This design was run with modified .lib files in place of the original ASAP7 PDK's. Gate delays, capacitances and power were changed (see the excerpt below), so these are not the results of the original ASAP7. The PDK's .lef, .gds and wire RC files are unchanged.

## src/rtl/score_packer.sv

```systemverilog
// score_packer: serial-to-parallel packer feeding the argmax stage.
// Accepts N unsigned W-bit scores one per cycle (InValid/InReady), packs
// score k into Num[k*W +: W], then presents the frame with NumValid and
// holds it frozen until NumAck, after which it refills from slot 0.
// Latency: NumValid rises the cycle after the N-th accept.
// Backpressure: InReady is low while a frame is held and during reset.
// Optional feature macro: RUNNING_MAX_EN (adds MaxIndex/MaxValue, a running
// argmax over the frame; ties keep the lowest index).
// Ports:
//   clk, GlobalReset (async, active-high)
//   InValid/InData/InReady : score input handshake
//   Num/NumValid/NumAck    : packed frame output and consumer ack
//   Count                  : scores accepted in the current frame
//   MaxIndex/MaxValue      : running max (RUNNING_MAX_EN only)
module score_packer #(
  parameter int N    = 10,
  parameter int W    = 26,
  parameter int IDXW = 4
) (
  input  logic              clk,
  input  logic              GlobalReset,
  input  logic              InValid,
  input  logic [W-1:0]      InData,
  output logic              InReady,
  output logic [N*W-1:0]    Num,
  output logic              NumValid,
  input  logic              NumAck,
  output logic [IDXW-1:0]   Count
`ifdef RUNNING_MAX_EN
  ,
  output logic [IDXW-1:0]   MaxIndex,
  output logic [W-1:0]      MaxValue
`endif
);

  localparam logic [0:0] ST_FILL = 1'b0;
  localparam logic [0:0] ST_HOLD = 1'b1;
  localparam logic [IDXW-1:0] LAST_IDX = IDXW'(N - 1);

  logic [0:0]      r_state;
  logic [IDXW-1:0] r_count;
  logic [N*W-1:0]  r_num;
  logic            w_accept;
  logic            w_last;

  // Ready is state-decoded; gated by reset so nothing is offered while the
  // block is held in reset.
  assign InReady  = (r_state == ST_FILL) && !GlobalReset;
  assign NumValid = (r_state == ST_HOLD);
  assign Num      = r_num;
  assign Count    = r_count;

  assign w_accept = InValid && (r_state == ST_FILL);
  assign w_last   = (r_count == LAST_IDX);

  always_ff @(posedge clk or posedge GlobalReset) begin
    if (GlobalReset) begin
      r_state <= ST_FILL;
      r_count <= '0;
    end else begin
      case (r_state)
        ST_FILL: begin
          if (w_accept) begin
            if (w_last) begin
              r_count <= '0;
              r_state <= ST_HOLD;
            end else begin
              r_count <= r_count + 1'b1;
            end
          end
        end
        default: begin
          // Data offered while holding is dropped; only the ack matters.
          if (NumAck) r_state <= ST_FILL;
        end
      endcase
    end
  end

  // Slots are overwritten in order on refill; no clear between frames.
  always_ff @(posedge clk or posedge GlobalReset) begin
    if (GlobalReset) begin
      r_num <= '0;
    end else begin
      for (int k = 0; k < N; k++) begin
        if (w_accept && (r_count == IDXW'(k))) r_num[k*W +: W] <= InData;
      end
    end
  end

`ifdef RUNNING_MAX_EN
  logic [IDXW-1:0] r_max_idx;
  logic [W-1:0]    r_max_val;
  logic            w_gt;

  // Strictly greater: equal scores keep the earlier (lower) index.
  assign w_gt     = (InData > r_max_val);
  assign MaxIndex = r_max_idx;
  assign MaxValue = r_max_val;

  always_ff @(posedge clk or posedge GlobalReset) begin
    if (GlobalReset) begin
      r_max_idx <= '0;
      r_max_val <= '0;
    end else if (w_accept && ((r_count == '0) || w_gt)) begin
      r_max_idx <= r_count;
      r_max_val <= InData;
    end
  end
`endif

endmodule
```

## config.mk

```make
export PLATFORM = asap7
export DESIGN_NAME = score_packer
export DESIGN_NICKNAME = d
export VERILOG_FILES = /design/src/rtl/score_packer.sv
export SDC_FILE = /design/constraint.sdc
export NUM_CORES = 1
export LEC_CHECK = 0
export BUFFER_PORTS_ARGS = -buffer_cell BUFx3_ASAP7_75t_R
export CAP_MARGIN = 20
export CORE_AREA = 0.5 0.5 23 23.2
export CORNER = TC
export CTS_BUF_LIST = BUFx8_ASAP7_75t_R
export CTS_CLUSTER_SIZE = 12
export DETAILED_ROUTE_END_ITERATION = 8
export DIE_AREA = 0 0 23.5 23.7
export SYNTH_ARGS = -nofsm -noshare
export SYNTH_HDL_FRONTEND = slang
export SYNTH_SLANG_ARGS = --single-unit
export TC_NLDM_LIB_FILES = /design/modified/asap7sc7p5t_AO_RVT_TT_nldm_211120.lib /design/modified/asap7sc7p5t_INVBUF_RVT_TT_nldm_220122.lib /design/modified/asap7sc7p5t_OA_RVT_TT_nldm_211120.lib /design/modified/asap7sc7p5t_SIMPLE_RVT_TT_nldm_211120.lib /design/modified/asap7sc7p5t_SEQ_RVT_TT_nldm_220123.lib
```

## constraint.sdc

```tcl
# times in ps, capacitances in fF
create_clock -name clk -period 1480 [get_ports clk]
set_input_delay 296 -clock clk [delete_from_list [all_inputs] [get_ports clk]]
set_output_delay 296 -clock clk [all_outputs]
set_load 1 [all_outputs]
```

## asap7_excerpts/config.mk

```make
# From asap7/config.mk (excerpt)
# A value set with ?= is a default, which the design's own settings replace.
export DONT_USE_CELLS          = *x1p*_ASAP7* *xp*_ASAP7*
export DONT_USE_CELLS          += SDF* ICG*
export IO_PLACER_H             ?= M4
export IO_PLACER_V             ?= M5
export MIN_ROUTING_LAYER       ?= M2
export MIN_CLK_ROUTING_LAYER   ?= M4
export MAX_ROUTING_LAYER       ?= M7
```

## asap7_excerpts/tech.lef

```lef
# From asap7/lef/asap7_tech_1x_201209.lef (excerpt)
LAYER M1
  TYPE ROUTING ;
  DIRECTION VERTICAL ;
  PITCH 0.036 ;
  WIDTH 0.018 ;
END M1
LAYER M2
  TYPE ROUTING ;
  DIRECTION HORIZONTAL ;
  WIDTH 0.018 ;
  PITCH 0.045 0.036 ;
END M2
LAYER M3
  TYPE ROUTING ;
  DIRECTION VERTICAL ;
  PITCH 0.036 ;
  WIDTH 0.018 ;
END M3
LAYER M4
  TYPE ROUTING ;
  DIRECTION HORIZONTAL ;
  PITCH 0.048 ;
  WIDTH 0.024 ;
END M4
LAYER M5
  TYPE ROUTING ;
  DIRECTION VERTICAL ;
  PITCH 0.048 ;
  WIDTH 0.024 ;
END M5
LAYER M6
  TYPE ROUTING ;
  DIRECTION HORIZONTAL ;
  PITCH 0.064 ;
  WIDTH 0.032 ;
END M6
LAYER M7
  TYPE ROUTING ;
  DIRECTION VERTICAL ;
  PITCH 0.064 ;
  WIDTH 0.032 ;
  TYPE ROUTING ;
  DIRECTION VERTICAL ;
END M7
# From asap7/lef/asap7sc7p5t_28_R_1x_220121a.lef (excerpt)
SITE asap7sc7p5t
  CLASS CORE ;
  SIZE 0.054 BY 0.270 ;
END asap7sc7p5t
```

## asap7_excerpts/setRC.tcl

```tcl
# From asap7/setRC.tcl (excerpt)
# kohm/um and fF/um, for estimates until the routed wires are extracted.
set_layer_rc -layer M2 -resistance 4.62311E-02 -capacitance 1.84542E-01
set_layer_rc -layer M3 -resistance 3.63251E-02 -capacitance 1.53955E-01
set_layer_rc -layer M4 -resistance 2.03083E-02 -capacitance 1.89434E-01
set_layer_rc -layer M5 -resistance 1.93005E-02 -capacitance 1.71593E-01
set_layer_rc -layer M6 -resistance 1.18619E-02 -capacitance 1.76146E-01
set_layer_rc -layer M7 -resistance 1.25311E-02 -capacitance 1.47030E-01
set_wire_rc -signal -resistance 3.23151E-02 -capacitance 1.73323E-01
set_wire_rc -clock -resistance 5.13971E-02 -capacitance 1.44549E-01
```

## asap7_excerpts/modified/cells.lib

```liberty
/* modified .lib (not the original values) */
/* Excerpt of the modified library that the flow read. Cells: for some kinds of gate, the type with
   the most total area after synthesis of run 1. It also covers part of the worst setup path after
   layout of run 1. Some of that path's arcs have their delay table, with only the index points near
   the path's slews and loads. Further tables are examples, with their first few index points only.
   All files have the units and conditions of the first. Other cells, attributes and tables are
   omitted. */
/* /design/modified/asap7sc7p5t_AO_RVT_TT_nldm_211120.lib (modified) */
library (asap7sc7p5t_AO_RVT_TT_nldm_211120) {
  delay_model : table_lookup;
  capacitive_load_unit (1,ff);
  leakage_power_unit : "1pW";
  time_unit : "1ps";
  voltage_unit : "1V";
  input_threshold_pct_fall : 50;
  input_threshold_pct_rise : 50;
  nom_voltage : 0.7;
  output_threshold_pct_fall : 50;
  output_threshold_pct_rise : 50;
  slew_lower_threshold_pct_fall : 10;
  slew_lower_threshold_pct_rise : 10;
  slew_upper_threshold_pct_fall : 90;
  slew_upper_threshold_pct_rise : 90;
  lu_table_template (delay_template_7x7_x1) {
    variable_1 : input_net_transition;
    variable_2 : total_output_net_capacitance;
  }
  cell (AOI211x1_ASAP7_75t_R) {
    area : 0.17496;
    leakage_power () {
      value : 120.424;
    }
    pin (Y) {
      direction : output;
      function : "(!A1 * !B * !C) + (!A2 * !B * !C)";
      max_capacitance : 46.08;
      timing () {
        related_pin : "A1";
        timing_sense : negative_unate;
        timing_type : combinational;
        cell_rise (delay_template_7x7_x1) {
          index_1 ("5, 10, 20");
          index_2 ("0.72, 1.44");
          values ( \
            "14.2151, 18.7051", \
            "15.6093, 20.1114", \
            "17.9283, 22.485" \
          );
        }
      }
    }
    pin (A1) {
      direction : input;
      capacitance : 0.878847;
    }
    pin (A2) {
      direction : input;
      capacitance : 0.968412;
    }
    pin (B) {
      direction : input;
      capacitance : 0.942319;
    }
    pin (C) {
      direction : input;
      capacitance : 1.03168;
    }
  }
}
/* /design/modified/asap7sc7p5t_INVBUF_RVT_TT_nldm_220122.lib (modified) */
library (asap7sc7p5t_INVBUF_RVT_TT_nldm_211120) {
  lu_table_template (delay_template_7x7_x1) {
    variable_1 : input_net_transition;
    variable_2 : total_output_net_capacitance;
  }
  cell (BUFx2_ASAP7_75t_R) {
    area : 0.0729;
    leakage_power () {
      value : 88.6769;
    }
    pin (Y) {
      direction : output;
      function : "A";
      max_capacitance : 92.16;
    }
    pin (A) {
      direction : input;
      capacitance : 0.491537;
    }
  }
  cell (BUFx3_ASAP7_75t_R) {
    area : 0.08748;
    pin (Y) {
      direction : output;
      function : "A";
      max_capacitance : 92.16;
      timing () {
        related_pin : "A";
        timing_sense : positive_unate;
        timing_type : combinational;
        cell_rise (delay_template_7x7_x1) {
          index_1 ("5, 10, 20");
          index_2 ("1.44, 2.88");
          values ( \
            "17.4829, 20.227", \
            "19.5031, 22.2335", \
            "23.2552, 25.9585" \
          );
        }
        cell_fall (delay_template_7x7_x1) {
          index_1 ("5, 10, 20");
          index_2 ("2.88, 5.76");
          values ( \
            "21.508, 25.793", \
            "23.4457, 27.7289", \
            "27.6295, 31.889" \
          );
        }
      }
    }
    pin (A) {
      direction : input;
      capacitance : 0.579223;
    }
  }
  cell (INVx1_ASAP7_75t_R) {
    area : 0.04374;
    leakage_power () {
      value : 33.2532;
    }
    pin (Y) {
      direction : output;
      function : "!A";
      max_capacitance : 46.08;
    }
    pin (A) {
      direction : input;
      capacitance : 0.495942;
    }
  }
  cell (INVx8_ASAP7_75t_R) {
    area : 0.1458;
    pin (Y) {
      direction : output;
      function : "!A";
      max_capacitance : 368.64;
      timing () {
        related_pin : "A";
        timing_sense : negative_unate;
        timing_type : combinational;
        cell_rise (delay_template_7x7_x1) {
          index_1 ("10, 20, 40");
          index_2 ("11.52, 23.04");
          values ( \
            "12.9134, 19.4571", \
            "16.9154, 23.6789", \
            "22.6877, 31.441" \
          );
        }
      }
    }
    pin (A) {
      direction : input;
      capacitance : 3.68846;
    }
  }
}
/* /design/modified/asap7sc7p5t_OA_RVT_TT_nldm_211120.lib (modified) */
library (asap7sc7p5t_OA_RVT_TT_nldm_211120) {
  lu_table_template (delay_template_7x7_x1) {
    variable_1 : input_net_transition;
    variable_2 : total_output_net_capacitance;
  }
  power_lut_template (power_template_7x7_x1) {
    variable_1 : input_transition_time;
    variable_2 : total_output_net_capacitance;
  }
  cell (OA21x2_ASAP7_75t_R) {
    area : 0.10206;
    leakage_power () {
      value : 144.036;
    }
    pin (Y) {
      direction : output;
      function : "(A1 * B) + (A2 * B)";
      max_capacitance : 92.16;
      timing () {
        related_pin : "A1";
        timing_sense : positive_unate;
        timing_type : combinational;
        cell_rise (delay_template_7x7_x1) {
          index_1 ("5, 10");
          index_2 ("1.44, 2.88, 5.76");
          values ( \
            "28.8178, 33.8564, 42.6017", \
            "30.8957, 35.9309, 44.6653" \
          );
        }
      }
      internal_power () {
        related_pin : "B";
        when : "(!A1 * A2)";
        rise_power (power_template_7x7_x1) {
          index_1 ("5, 10");
          index_2 ("1.44, 2.88, 5.76");
          values ( \
            "0.18193, 0.190722, 0.199641", \
            "0.178051, 0.186578, 0.195726" \
          );
        }
      }
    }
    pin (A1) {
      direction : input;
      capacitance : 0.443747;
    }
    pin (A2) {
      direction : input;
      capacitance : 0.467913;
    }
    pin (B) {
      direction : input;
      capacitance : 0.458123;
    }
  }
}
/* /design/modified/asap7sc7p5t_SIMPLE_RVT_TT_nldm_211120.lib (modified) */
library (asap7sc7p5t_SIMPLE_RVT_TT_nldm_211120) {
  lu_table_template (delay_template_7x7_x1) {
    variable_1 : input_net_transition;
    variable_2 : total_output_net_capacitance;
  }
  power_lut_template (power_template_7x7_x1) {
    variable_1 : input_transition_time;
    variable_2 : total_output_net_capacitance;
  }
  cell (AND2x2_ASAP7_75t_R) {
    area : 0.08748;
    leakage_power () {
      value : 113.837;
    }
    pin (Y) {
      direction : output;
      function : "(A * B)";
      max_capacitance : 92.16;
      timing () {
        related_pin : "B";
        timing_sense : positive_unate;
        timing_type : combinational;
        cell_rise (delay_template_7x7_x1) {
          index_1 ("40, 80, 160");
          index_2 ("1.44, 2.88");
          values ( \
            "22.4729, 25.296", \
            "27.6625, 30.5163", \
            "34.485, 37.4958" \
          );
        }
      }
    }
    pin (A) {
      direction : input;
      capacitance : 0.546158;
    }
    pin (B) {
      direction : input;
      capacitance : 0.594744;
    }
  }
  cell (NAND2x1_ASAP7_75t_R) {
    area : 0.08748;
    leakage_power () {
      value : 110.395;
    }
    pin (Y) {
      direction : output;
      function : "(!A) + (!B)";
      max_capacitance : 46.08;
      timing () {
        related_pin : "A";
        timing_sense : negative_unate;
        timing_type : combinational;
        cell_rise (delay_template_7x7_x1) {
          index_1 ("5, 10");
          index_2 ("0.72, 1.44");
          values ( \
            "10.4809, 13.4747", \
            "12.2134, 15.3055" \
          );
        }
      }
      internal_power () {
        related_pin : "B";
        rise_power (power_template_7x7_x1) {
          index_1 ("5, 10, 20");
          index_2 ("0.72, 1.44, 2.88");
          values ( \
            "0.228796, 0.237897, 0.245269", \
            "0.219795, 0.226926, 0.235174", \
            "0.210891, 0.216316, 0.224535" \
          );
        }
      }
    }
    pin (A) {
      direction : input;
      capacitance : 1.109;
    }
    pin (B) {
      direction : input;
      capacitance : 1.10917;
    }
  }
  cell (NOR2x2_ASAP7_75t_R) {
    area : 0.1458;
    leakage_power () {
      value : 177.256;
    }
    pin (Y) {
      direction : output;
      function : "(!A * !B)";
      max_capacitance : 92.16;
      timing () {
        related_pin : "A";
        timing_sense : negative_unate;
        timing_type : combinational;
        cell_rise (delay_template_7x7_x1) {
          index_1 ("5, 10, 20");
          index_2 ("1.44, 2.88");
          values ( \
            "11.5924, 15.1478", \
            "13.4462, 17.0247", \
            "16.3704, 20.3673" \
          );
        }
      }
    }
    pin (A) {
      direction : input;
      capacitance : 1.50602;
    }
    pin (B) {
      direction : input;
      capacitance : 1.59965;
    }
  }
  cell (OR3x1_ASAP7_75t_R) {
    area : 0.08748;
    leakage_power () {
      value : 60.2598;
    }
    pin (Y) {
      direction : output;
      function : "(A) + (B) + (C)";
      max_capacitance : 46.08;
      timing () {
        related_pin : "A";
        timing_sense : positive_unate;
        timing_type : combinational;
        cell_rise (delay_template_7x7_x1) {
          index_1 ("5, 10, 20");
          index_2 ("0.72, 1.44");
          values ( \
            "15.6995, 19.3107", \
            "17.6769, 21.2812", \
            "21.0694, 24.6824" \
          );
        }
      }
    }
    pin (A) {
      direction : input;
      capacitance : 0.479122;
    }
    pin (B) {
      direction : input;
      capacitance : 0.44798;
    }
    pin (C) {
      direction : input;
      capacitance : 0.448212;
    }
  }
  cell (TIEHIx1_ASAP7_75t_R) {
    area : 0.04374;
    leakage_power () {
      value : 0.657625;
    }
    pin (H) {
      direction : output;
      function : "1";
    }
  }
  cell (XNOR2x2_ASAP7_75t_R) {
    area : 0.16038;
    leakage_power () {
      value : 170.307;
    }
    pin (Y) {
      direction : output;
      function : "(A * B) + (!A * !B)";
      max_capacitance : 92.16;
      timing () {
        related_pin : "A";
        timing_sense : positive_unate;
        timing_type : combinational;
        when : "B";
        cell_rise (delay_template_7x7_x1) {
          index_1 ("5, 10");
          index_2 ("1.44, 2.88");
          values ( \
            "30.8349, 36.0387", \
            "32.4606, 37.6638" \
          );
        }
      }
    }
    pin (A) {
      direction : input;
      capacitance : 1.0991;
    }
    pin (B) {
      direction : input;
      capacitance : 1.06259;
    }
  }
}
/* /design/modified/asap7sc7p5t_SEQ_RVT_TT_nldm_220123.lib (modified) */
library (asap7sc7p5t_SEQ_RVT_TT_nldm_220123) {
  lu_table_template (delay_template_7x7) {
    variable_1 : input_net_transition;
    variable_2 : total_output_net_capacitance;
  }
  power_lut_template (passive_power_template_7x1) {
    variable_1 : input_transition_time;
  }
  cell (DFFASRHQNx1_ASAP7_75t_R) {
    area : 0.37908;
    leakage_power () {
      value : 297.212;
    }
    pin (QN) {
      direction : output;
      function : "IQN";
      max_capacitance : 46.08;
      timing () {
        related_pin : "CLK";
        timing_sense : non_unate;
        timing_type : rising_edge;
        cell_rise (delay_template_7x7) {
          index_1 ("5, 10, 20");
          index_2 ("0.72, 1.44");
          values ( \
            "66.6718, 73.4144", \
            "68.9139, 75.6543", \
            "73.2759, 80.0388" \
          );
        }
      }
    }
    pin (CLK) {
      direction : input;
      capacitance : 0.467528;
      internal_power () {
        when : "(!D * !RESETN * !SETN * !QN)";
        rise_power (passive_power_template_7x1) {
          index_1 ("5, 10, 20");
          values ( \
            "0.416542, 0.412008, 0.404396" \
          );
        }
      }
    }
    pin (D) {
      direction : input;
      capacitance : 0.567296;
    }
    pin (RESETN) {
      direction : input;
      capacitance : 0.747188;
    }
    pin (SETN) {
      direction : input;
      capacitance : 1.09024;
    }
    ff (IQN,IQNN) {
      clear : "!SETN";
      clocked_on : "CLK";
      next_state : "!D";
      preset : "!RESETN";
    }
  }
}
```

The following results are with the modified .lib, not the original.
After elaboration in Yosys (flattened, before gate mapping)
Cells that the tools add are included.
{"block": "word_totals", "reg_bits": 265, "inputBits": 30}
{"block": "op_classes", "n_addsub": 1, "eq_ne": 9, "muxes": 5, "bitwise_logic": 1, "n_reduce_logical": 15}
{"operator": "4-bit by 3-bit equality test with 1-bit output, second input constant", "count": 4}
{"operator": "1-bit logical AND", "count": 12}
{"operator": "4-bit by 2-bit equality test with 1-bit output, second input constant", "count": 2}
{"operator": "4-bit equality test, second input constant", "count": 2}
{"operator": "4-bit by 1-bit adder with 4-bit output, second input constant", "count": 1}
{"operator": "4-bit by 1-bit equality test with 1-bit output, second input constant", "count": 1}
{"operator": "4-bit logical NOT", "count": 1}
{"operator": "1-bit 2-to-1 mux", "count": 4}
{"operator": "4-bit 2-to-1 mux", "count": 1}
{"operator": "2-bit AND reduction", "count": 1}
{"operator": "1-bit logical NOT", "count": 1}
{"operator": "1-bit NOT", "count": 1}

Longest topological paths before layout
Gate-level depths: netlist of run 1.
{"block": "logic_depth", "word_depth": 4, "mapped_depth": 7}

Worst setup path after synthesis of run 1
Ideal clock, no wire load.
{"block": "synth_path", "kind": "input to output", "start": "in GlobalReset", "end": "out InReady", "arrival_time_ps": 1290.3, "required_ps": 1184.0, "path_slack_ps": -106.3, "cell_stages": 2, "path_buffers": 0, "cell_sequence": "INVx1 -> AND2x2"}
{"block": "synth_between", "elab_chain_len": 2}
{"element": "start, declared", "line": "21", "text": "input logic GlobalReset,"}
{"element": "1-bit logical NOT (no line)"}
{"element": "1-bit logical AND", "line": "48", "text": "assign InReady = (r_state == ST_FILL) && !GlobalReset;"}
{"element": "end, declared", "line": "24", "text": "output logic InReady,"}
Every way passes these cells.

Worst setup path after layout of run 1
Ends and elaborated chain as after synthesis.

Use of the excerpt's cells after synthesis of run 1
{"lib_cell": "DFFASRHQNx1", "count": 265, "total_area_um2": 100.456}
{"lib_cell": "OA21x2", "count": 261, "total_area_um2": 26.638}
{"lib_cell": "NAND2x1", "count": 236, "total_area_um2": 20.645}
{"lib_cell": "INVx1", "count": 264, "total_area_um2": 11.547}
{"lib_cell": "BUFx2", "count": 44, "total_area_um2": 3.208}
{"lib_cell": "OR3x1", "count": 30, "total_area_um2": 2.624}
{"lib_cell": "BUFx3", "count": 22, "total_area_um2": 1.925}
{"lib_cell": "XNOR2x2", "count": 2, "total_area_um2": 0.321}
{"lib_cell": "AND2x2", "count": 3, "total_area_um2": 0.262}
{"lib_cell": "AOI211x1", "count": 1, "total_area_um2": 0.175}
{"lib_cell": "NOR2x2", "count": 1, "total_area_um2": 0.146}
{"lib_cell": "TIEHIx1", "count": 1, "total_area_um2": 0.044}
{"lib_cell": "types not in the excerpt (13)", "count": 44, "total_area_um2": 6.342}
{"lib_cell": "total", "count": 1174, "total_area_um2": 174.333}

Slew, load and delay along the final worst setup path of run 1
Loads are pin plus wire capacitance. Wire resistance can move a delay away from a plain table lookup.
{"block": "layout_launch", "kind": "input to output", "input_arrival_ps": 296.0}
{"lib_cell": "BUFx3", "arc": "A -> Y", "edge_in_out": "fall -> fall", "input_wire_delay_ps": 0.0, "in_slew_ps": 0.1, "fanout": 1, "load_cap_fF": 3.82, "arc_delay_ps": 20.9}
{"lib_cell": "INVx8", "arc": "A -> Y", "edge_in_out": "fall -> rise", "input_wire_delay_ps": 0.2, "in_slew_ps": 15.5, "fanout": 20, "load_cap_fF": 20.22, "arc_delay_ps": 15.7}
{"lib_cell": "AND2x2", "arc": "B -> Y", "edge_in_out": "rise -> rise", "input_wire_delay_ps": 9.9, "in_slew_ps": 44.3, "fanout": 1, "load_cap_fF": 1.13, "arc_delay_ps": 22.4}
{"lib_cell": "BUFx3", "arc": "A -> Y", "edge_in_out": "rise -> rise", "input_wire_delay_ps": 0.2, "in_slew_ps": 9.7, "fanout": 1, "load_cap_fF": 1.36, "arc_delay_ps": 19.2}
{"block": "layout_path_end", "arrival_time_ps": 384.7, "required_ps": 1184.0, "path_slack_ps": 799.3}

The following results are with the modified .lib, not the original.
==> impl_metrics.py, run 1 <==
metrics = {
    "global_route": {
        "grt_busiest_layer": "M2",
        "use_m3_pct": 17.4,
        "grt_pass1_wl_um": 6350,
        "track_usage_pct": 9.20,
        "grt_max_degree": 76,
        "grt-ovfl-total": 0,
        "grt_pass1_vias": 10900,
        "use_m2_pct": 22.0,
        "grtUsagem4_pct": 3.78,
    },
    "clock_tree": {
        "cts-htree-levels": 2,
        "cts_made_buffers": 37,
        "cts_setup_buffers": 0,
        "clkTransAtPathRegs_ps": 15,
        "cts_sinks": 265,
        "cts_resized": 0,
        "cts_tree": "done",
        "root_buffer": "BUFx8",
        "clock_latency_ps": 95,
        "cts_buffer_depth": 3,
        "hold_buffers": 0,
    },
    "detailed_routing": {
        "drt-total-wl_um": 4240,
        "ant_nets": 0,
        "vias_per_cell": 6.39,
        "wl_per_cell_um": 2.25,
        "drt-initial-drc-count": 280,
        "dr_total_vias": 12000,
        "drcViolationCount": 0,
        "drt_pass1_iterations": 4,
    },
    "place": {
        "port_buffers": 295,
        "place_congestion": 0.562,
        "hpwl_um": 2900,
        "placed_cells": 1824,
        "pre_cts_ws_ps": 801,
        "placed_area_um2": 209,
    },
    "floorplanning": {
        "coreArea_um2": 502,
        "rows": 83,
        "die_area_um2": 557,
        "die_y_um": 23.7,
        "initial_core_util_pct": 34.7,
        "die_w_um": 23.5,
        "io_pins": 296,
    },
    "final_layout": {
        "fin_area_um2": 216,
        "antenna_cells": 0,
        "instances_no_fill": 1885,
        "nNetsFinal": 1727,
        "seq_area_um2": 100,
        "syn2layout_area_growth_pct": 24.0,
        "n_fill_cell": 2596,
        "multi_input_comb_area_um2": 52.5,
        "final_layout_size_suffix_gt1_share_pct": 36.8,
    },
    "yosys": {
        "yosysTopAreaCell": "DFFASRHQNx1",
        "synth_area_um2": 174,
        "yosys_warnings": 1,
        "synth_cells": 1174,
        "ys.flop_type": "DFFASRHQNx1",
        "async_flop_share_pct": 100,
        "ys_ff_latch": 265,
        "synth_commonest_cells": "DFFASRHQNx1, INVx1, OA21x2",
        "synth_area_leaders": "DFFASRHQNx1, OA21x2, NAND2x1",
        "synth.most_common_cell": "DFFASRHQNx1",
        "synth_top_area_share_pct": 57.6,
        "ys_types": 25,
        "avgSynthCellArea_um2": 0.148,
        "synth.yosys.seq_area_share_pct": 57.6,
    },
    "critical_path": {
        "crit_path_max_fanout": 20,
        "rr_startpoint": "Count[2]$_DFFE_PP0P_",
        "critPathLaunchType": "primary input",
        "worstRegToRegCells": 4,
        "worstPathRequired_ps": 1184,
        "critical_path_class": "primary input to output port",
        "arrival_ps": 385,
        "setup.worst_path.end_class": "output port",
        "r2r-end": "Num[248]$_DFFE_PP0P_",
        "r2r_slack_ps": 984,
    },
    "hold_path": {
        "whs_endpoint": "Num[61]$_DFFE_PP0P_",
        "min_path_type": "flip-flop to flip-flop",
        "worstHoldStart": "Num[61]$_DFFE_PP0P_",
        "worstHoldPathCells": 2,
    },
    "power": {
        "power.density_nw_per_um2": 5890,
        "p_leak_uw": 0.134,
        "power_uw": 1270,
        "ir_worst_vdd_v": 0.00194,
    },
    "timing": {
        "rsz0062_at_grt": "false",
        "post-route-period-util_pct": 46.0,
        "worst_slew_pin_slew_ps": 241,
        "max-slew-margin-rel_pct": 24.7,
        "slew_violations": 0,
        "layout_min_cycle_time_ps": 681,
        "hold_violations": 0,
        "setup-violations-final": 0,
        "setup_ws_ps": 799,
        "skew_ps": 5.86,
        "tns_ps": 0,
        "fmax_mhz": 1470,
    },
    "outcome": {
        "outcome": "complete, no violations",
    },
    "flow_run": {
        "maxCapViolations": 0,
    },
}
[critical path, cell delays in order]
cell and delay, ps:
BUFx3 21, INVx8 16, AND2x2 22, BUFx3 19
[flip-flops by register name (all words and copies together) (netlist names)]
register and cells:
Count 4, Num 260, NumValid 1
[kinds of logic after synthesis]
logic type	synth area share (%)
buffers and inverters	12.3
other	0.0251
AOI/OAI and AO/OA	15.5
xor gates and xnor gates	0.184
and+or+nand+nor	14.4
DFF	57.6
[per-stage QoR]
| step | hold slack (ps) | utilization, % |
|---|---|---|
| after floorplan | 87.7 | - |
| after global placement | 90.8 | 41.5 |
| after detailed placement | 90.5 | 41.5 |
| after CTS | 90.8 | 43.1 |
| after global routing | 91.9 | 43.1 |
| final | 90.2 | 43.1 |
[layer usage]
metal	part of all wire [%]	routed length, um	up-vias
M7	0	0	-
M6	0	0	0
M5	3.9	166	0
M4	10	445	206
M3	46	1940	774
M2	40	1690	6791
M1	-	-	4275
[cell type report]
cell class	count	share of cell area, %
flip-flops and latches	265	46.5
multi-input cells	549	24.3
repair buffers	312	12.6
tie cells	265	5.36
well taps	166	2.24
clock inverters	24	0.566
clock buffers	37	2.99
inverters	267	5.48
[power by group]
part | internal, uW | switching, uW
Clock | 106 | 76.9
Combinational | 300 | 168
Sequential | 554 | 68.1
Total | 961 | 313
[cells in the final DEF, fill, tap and decap left out, types with 2 or more instances in the layout]
cell type | synthesis | layout
OR3x1 | 30 | 30
BUFx3 | 22 | 311
OA21x2 | 261 | 261
NAND2x1 | 236 | 236
AND3x1 | 2 | 2
OR2x2 | 2 | 2
AND2x2 | 3 | 3
XNOR2x2 | 2 | 2
NAND3x1 | 2 | 2
INVx1 | 264 | 278
TIEHIx1 | 1 | 265
INVx2 | 2 | 8
OR4x1 | 5 | 5
BUFx8 | 0 | 37
DFFASRHQNx1 | 265 | 265
INVx3 | 0 | 3
[how the worst max path moves through the flow]
| stage | startpoint | end | slack (ps) | depth (start not counted) |
|---|---|---|---|---|
| 2_1_floorplan | GlobalReset | InReady | 376 | 2 |
| 3_3_place_gp | GlobalReset | InReady | 799 | 4 |
| 3_5_place_dp | GlobalReset | InReady | 801 | 4 |
| 4_1_cts | GlobalReset | InReady | 800 | 4 |
| 5_1_grt | GlobalReset | InReady | 794 | 4 |
| 6_report | GlobalReset | InReady | 799 | 4 |
No activity file was read; power rests on OpenSTA's default activity.
==> run 2: changes to the inputs <==
ABC_AREA = 1   (was not set)
CORE_AREA = 0.5 0.5 25.1 25.3   (was 0.5 0.5 23 23.2)
DIE_AREA = 0 0 25.6 25.8   (was 0 0 23.5 23.7)
clock period = 590 ps   (was 1480 ps; I/O delays follow)
The following results are with the modified .lib, not the original.
==> impl_metrics.py, run 2 <==
metrics = {
    "outcome": {
        "outcome": "complete, no violations",
    },
    "yosys": {
        "synth.most_common_cell": "INVx1",
        "synth_cells": 1445,
        "avgSynthCellArea_um2": 0.144,
        "synth_area_leaders": "DFFASRHQNx1, AOI21x1, AND3x1",
        "ys_ff_latch": 265,
        "yosysTopAreaCell": "DFFASRHQNx1",
        "ys.flop_type": "DFFASRHQNx1",
        "ys_types": 23,
        "synth_commonest_cells": "INVx1, DFFASRHQNx1, AOI21x1",
        "synth_area_um2": 209,
        "async_flop_share_pct": 100,
        "synth_top_area_share_pct": 48.2,
        "synth.yosys.seq_area_share_pct": 48.2,
        "yosys_warnings": 1,
    },
    "detailed_routing": {
        "drcViolationCount": 0,
        "topRoutingLayerUsed": "M5",
        "m4_length_um": 558,
        "m2_length_um": 2180,
        "wl_per_cell_um": 2.58,
        "dr_total_vias": 14900,
        "drt-initial-drc-count": 227,
        "drt-total-wl_um": 5560,
        "drt_pass1_iterations": 4,
        "ant_nets": 0,
        "wl_m3_um": 2630,
        "vias_per_cell": 6.90,
    },
    "clock_tree": {
        "cts_sinks": 265,
        "clock_latency_ps": 94,
        "hold_buffers": 0,
        "cts_setup_buffers": 0,
        "cts-htree-levels": 2,
        "cts_resized": 0,
        "root_buffer": "BUFx8",
        "cts_made_buffers": 37,
        "cts_buffer_depth": 3,
        "clkTransAtPathRegs_ps": 17,
        "cts_tree": "done",
    },
    "final_layout": {
        "final_cell_mix": "BUFx3, INVx1, DFFASRHQNx1, TIEHIx1, AOI21x1",
        "layout_commonest_cell": "BUFx3",
        "n_fill_cell": 3030,
        "syn2layout_area_growth_pct": 18.6,
        "largest_reg_flops": 260,
        "nNetsFinal": 1992,
        "antenna_cells": 0,
        "final_layout_size_suffix_gt1_share_pct": 23.5,
    },
    "flow_run": {
        "maxCapViolations": 0,
    },
    "critical_path": {
        "cp_top_family": "simple AND/OR/NAND/NOR gates",
        "arrival_ps": 450,
        "worstPathRequired_ps": 652,
        "critical_path_class": "flip-flop to flip-flop",
        "slowest_stage": "DFFASRHQNx1",
        "critical-path-max-stage-delay_ps": 105,
        "r2r_slack_ps": 202,
        "critPathLaunchType": "flip-flop",
        "crit_buf_inv": 0,
        "setup.worst_path.end_class": "flip-flop",
        "crit_path_max_fanout": 79,
        "path_cells": "NOR2x1 > AND2x4 > NAND2x2 > AOI21x1",
    },
    "floorplanning": {
        "die_y_um": 25.8,
        "coreArea_um2": 602,
        "initial_core_util_pct": 34.6,
        "die_area_um2": 660,
        "io_pins": 296,
        "die_w_um": 25.6,
        "rows": 91,
    },
    "power": {
        "switchingPower_uw": 1260,
        "clkPwrFrac_pct": 11.9,
        "power.density_nw_per_um2": 15400,
        "ir_worst_vdd_v": 0.00428,
        "switching_share_pct": 33.1,
        "internal_power_uw": 2550,
        "seq_power_share_pct": 41.3,
        "p_leak_uw": 0.143,
        "pwr-share-comb_pct": 46.8,
    },
    "place": {
        "pre_cts_ws_ps": 190,
        "place_congestion": 0.552,
        "port_buffers": 295,
        "hpwl_um": 3660,
    },
    "hold_path": {
        "min_path_type": "primary input to asynchronous set/reset pin",
    },
    "global_route": {
        "track_usage_pct": 10.1,
        "grt-ovfl-total": 0,
        "grt_pass1_wl_um": 8100,
        "grt_max_degree": 100,
        "grt_pass1_vias": 13100,
    },
    "timing": {
        "slew_violations": 0,
        "max-slew-margin-rel_pct": 9.41,
        "setup-violations-final": 0,
        "worst_slew_pin_slew_ps": 290,
        "hold_violations": 0,
        "setup_ws_ps": 202,
        "post-route-period-util_pct": 65.7,
        "rsz0062_at_grt": "false",
        "layout_min_cycle_time_ps": 388,
        "fmax_mhz": 2580,
        "skew_ps": 5.38,
        "tns_ps": 0,
    },
}
## run 2: changes by cell type after synthesis, moves of 30 or more
cell / change
AOI21x1: +262
AND3x1: +259
NAND2x1: -235
NOR2x1: +156
NOR2x2: +79
OR3x1: -30
OA21x2: -261
## run 2: layout make-up
class / count / area, um^2 / area share (%)
flip-flops and latches: 265 / 100 / 40.6
clock buffers: 37 / 6.47 / 2.62
well taps: 182 / 5.31 / 2.15
multi-input cells: 775 / 80.6 / 32.6
inverters: 293 / 13.0 / 5.26
clock inverters: 16 / 0.802 / 0.324
tie cells: 265 / 11.6 / 4.69
repair buffers: 325 / 29.1 / 11.8
## run 2: routing by layer
layer	GRT usage, %	vias to the layer above
M1	-	5239
M2	25.0	8456
M3	19.3	998
M4	3.14	204
M5	2.36	0
M6	0	0
M7	0	-
## run 2: worst reg2reg max path, stage by stage (launching register included)
cell and delay, ps:
DFFASRHQNx1 105, NOR2x1 40, AND2x4 48, NAND2x2 120
AOI21x1 43
## run 2: path summary, 6_finish.rpt
kind                                 startpoint              endpoint  depth (start not counted)
max                        Count[1]$_DFFE_PP0P_  Num[201]$_DFFE_PP0P_                          4
min                                 GlobalReset   Num[63]$_DFFE_PP0P_                          2
max reg2reg                Count[1]$_DFFE_PP0P_  Num[201]$_DFFE_PP0P_                          4
min reg2reg                Num[200]$_DFFE_PP0P_  Num[200]$_DFFE_PP0P_                          1
max in group asynchronous           GlobalReset  Num[228]$_DFFE_PP0P_                          4
min in group clk                         NumAck    NumValid$_DFF_PP0_                          3
## run 2: cell families (layout without fill, tap and decap cells)
| group | Yosys count | after routing | synth area share [%] |
|---|---|---|---|
| other cells | 1 | 265 | 0.0210 |
| flops | 265 | 265 | 48.2 |
| compound gates | 265 | 265 | 14.8 |
| xor+xnor | 2 | 2 | 0.154 |
| simple gates | 508 | 508 | 23.7 |
| buf+inv | 404 | 671 | 13.2 |
## run 2: power by group through the flow
| stage | Sequential [uW] | Clock (uW) | Combinational [uW] |
|---|---|---|---|
| floorplan | 1590 | 0 | 1370 |
| global placement | 1590 | 0 | 1780 |
| detailed placement | 1600 | 0 | 1790 |
| CTS | 1580 | 459 | 1800 |
| global route | 1590 | 480 | 1870 |
| finish | 1570 | 454 | 1780 |
## run 2: stage by stage
step           cells  util (%)  total power [uW]  cell area [um^2]  hold WS (ps)
3_3_place_gp    2105      39.9              3370               240          73.6
2_1_floorplan   1709         -              2960               220          71.0
5_1_grt         2158      41.1              3940               247          18.7
4_1_cts         2158      41.1              3830               247          23.4
3_5_place_dp    2105      39.9              3390               240          73.5
6_report        2158      41.1              3810               247          28.0
==> run 3: changes to the inputs <==
ABC_AREA = 0   (was 1)
CORE_AREA = 0.5 0.5 23 23.2   (was 0.5 0.5 25.1 25.3)
DIE_AREA = 0 0 23.5 23.7   (was 0 0 25.6 25.8)
clock period = 406 ps   (was 590 ps; I/O delays follow)
The following results are with the modified .lib, not the original.
==> impl_metrics.py, run 3 (synthesis gave the netlist of run 1 again) <==
metrics = {
    "place": {
        "hpwl_um": 2880,
        "place_congestion": 0.538,
        "pre_cts_ws_ps": 55.8,
        "port_buffers": 295,
    },
    "detailed_routing": {
        "m2_length_um": 1670,
        "wl_m3_um": 1950,
        "drt_pass1_iterations": 5,
        "dr_total_vias": 12100,
        "ant_nets": 0,
        "vias_per_cell": 6.35,
        "drt-total-wl_um": 4210,
        "m4_length_um": 444,
        "wl_per_cell_um": 2.22,
        "drt-initial-drc-count": 213,
        "drcViolationCount": 0,
    },
    "critical_path": {
        "setup.worst_path.end_class": "output port",
        "r2r-end": "Num[115]$_DFFE_PP0P_",
        "crit_path_max_fanout": 10,
        "r2r_slack_ps": 47,
        "cp_top_family": "flip-flops",
        "worstSetupEndpoint": "Count[2]",
        "critical-path-max-stage-delay_ps": 123,
        "rr_startpoint": "NumValid$_DFF_PP0_",
        "arrival_ps": 281,
        "cp.depth": 2,
        "critPathLaunchType": "flip-flop",
        "path_cells": "INVx1 > BUFx3",
        "slowest_stage": "DFFASRHQNx1",
        "crit_buf_inv": 2,
        "worstPathRequired_ps": 325,
        "worstRegToRegCells": 5,
        "critical_path_class": "flip-flop to output port",
        "crit_start": "Count[2]$_DFFE_PP0P_",
    },
    "clock_tree": {
        "cts_resized": 0,
        "cts_sinks": 265,
        "hold_buffers": 2,
        "cts_buffer_depth": 3,
        "root_buffer": "BUFx8",
        "clock_latency_ps": 94,
        "cts_made_buffers": 36,
        "cts_tree": "done",
        "cts_setup_buffers": 0,
        "clkTransAtPathRegs_ps": 16,
        "cts-htree-levels": 2,
    },
    "final_layout": {
        "n_fill_cell": 2598,
        "nNetsFinal": 1734,
        "final_layout_size_suffix_gt1_share_pct": 37.4,
        "layout_commonest_cell": "BUFx3",
        "antenna_cells": 0,
        "final_cell_mix": "BUFx3, INVx1, DFFASRHQNx1, TIEHIx1, OA21x2",
        "largest_reg_flops": 260,
        "syn2layout_area_growth_pct": 24.9,
    },
    "timing": {
        "rsz0062_at_grt": "false",
        "max-slew-margin-rel_pct": 48.1,
        "layout_min_cycle_time_ps": 362,
        "tns_ps": 0,
        "holdWs_ps": 15.2,
        "worst_slew_pin_slew_ps": 166,
        "fmax_mhz": 2760,
        "slew_violations": 0,
        "hold_violations": 0,
        "skew_ps": 5.41,
        "post-route-period-util_pct": 89.2,
        "setup_ws_ps": 43.8,
        "setup-violations-final": 0,
    },
    "outcome": {
        "outcome": "complete, no violations",
    },
    "power": {
        "power_uw": 4660,
        "power.density_nw_per_um2": 21400,
        "p_leak_uw": 0.136,
        "ir_worst_vdd_v": 0.00668,
    },
    "global_route": {
        "grt_pass1_wl_um": 6370,
        "grt_max_degree": 75,
        "grt_pass1_vias": 11100,
        "track_usage_pct": 9.11,
        "grt-ovfl-total": 0,
    },
    "floorplanning": {
        "die_w_um": 23.5,
        "initial_core_util_pct": 34.7,
        "rows": 83,
        "io_pins": 296,
        "die_area_um2": 557,
        "die_y_um": 23.7,
        "coreArea_um2": 502,
    },
    "flow_run": {
        "maxCapViolations": 0,
    },
    "hold_path": {
        "min_path_type": "primary input to flip-flop",
    },
}
run 3: changes by cell type in the layout (fill, tap and decap cells not counted), sizes merged, moves of 4 or more:
cell and delta:
INV -14, AND2 -4, NAND2 +235, AND3 -261, NOR2 -235, BUF -5, OR4 +5, AOI21 -262
OA21 +261, OR3 +30
run 3: tightest hold or removal path: stages:
cell and delay, ps:
BUFx2 16, BUFx3 18, OAI21x1 12
run 3: cell type report:
class                      instances  area, um^2  area share (%)
sequential                       265         100            46.1
clock buffer                      37        6.47            2.97
tie                              265        11.6            5.32
inverter                         267        11.9            5.44
tap                              166        4.84            2.22
clock inverter                    28        1.56           0.716
multi-input combinational        549        52.5            24.1
timing repair buffer             320        28.6            13.1
run 3: how the worst min path moves through the flow:
stage | to | depth (start not counted) | slack [ps] | start
after floorplan | NumValid$_DFF_PP0_ | 1 | 78 | NumAck
after detailed placement | Num[90]$_DFFE_PP0P_ | 2 | 86 | GlobalReset
after global placement | Num[90]$_DFFE_PP0P_ | 2 | 86 | GlobalReset
after CTS | Num[90]$_DFFE_PP0P_ | 3 | 0.3 | GlobalReset
final | NumValid$_DFF_PP0_ | 3 | 15 | NumAck
after global routing | NumValid$_DFF_PP0_ | 3 | 9 | NumAck
run 3: where the power goes:
| group | internal (uW) | switching (uW) | total [uW] |
|---|---|---|---|
| logic | 1100 | 612 | 1710 |
| registers | 2020 | 248 | 2270 |
| clock network | 395 | 288 | 683 |
| total | 3510 | 1150 | 4660 |
run 3: layer usage:
layer	up-vias	GRT usage, %	part of all wire (%)
M7	-	0	0
M3	748	17.3	46
M4	196	3.58	11
M1	4294	-	-
M2	6812	22.0	40
M5	0	2.13	3.4
M6	0	0	0
run 3: per-stage QoR:
stage	std cells	cell area, um^2	util [%]
after floorplan	1438	186	-
after global placement	1829	210	41.7
after detailed placement	1829	210	41.7
after CTS	1896	218	43.4
after global routing	1897	218	43.4
final	1897	218	43.4
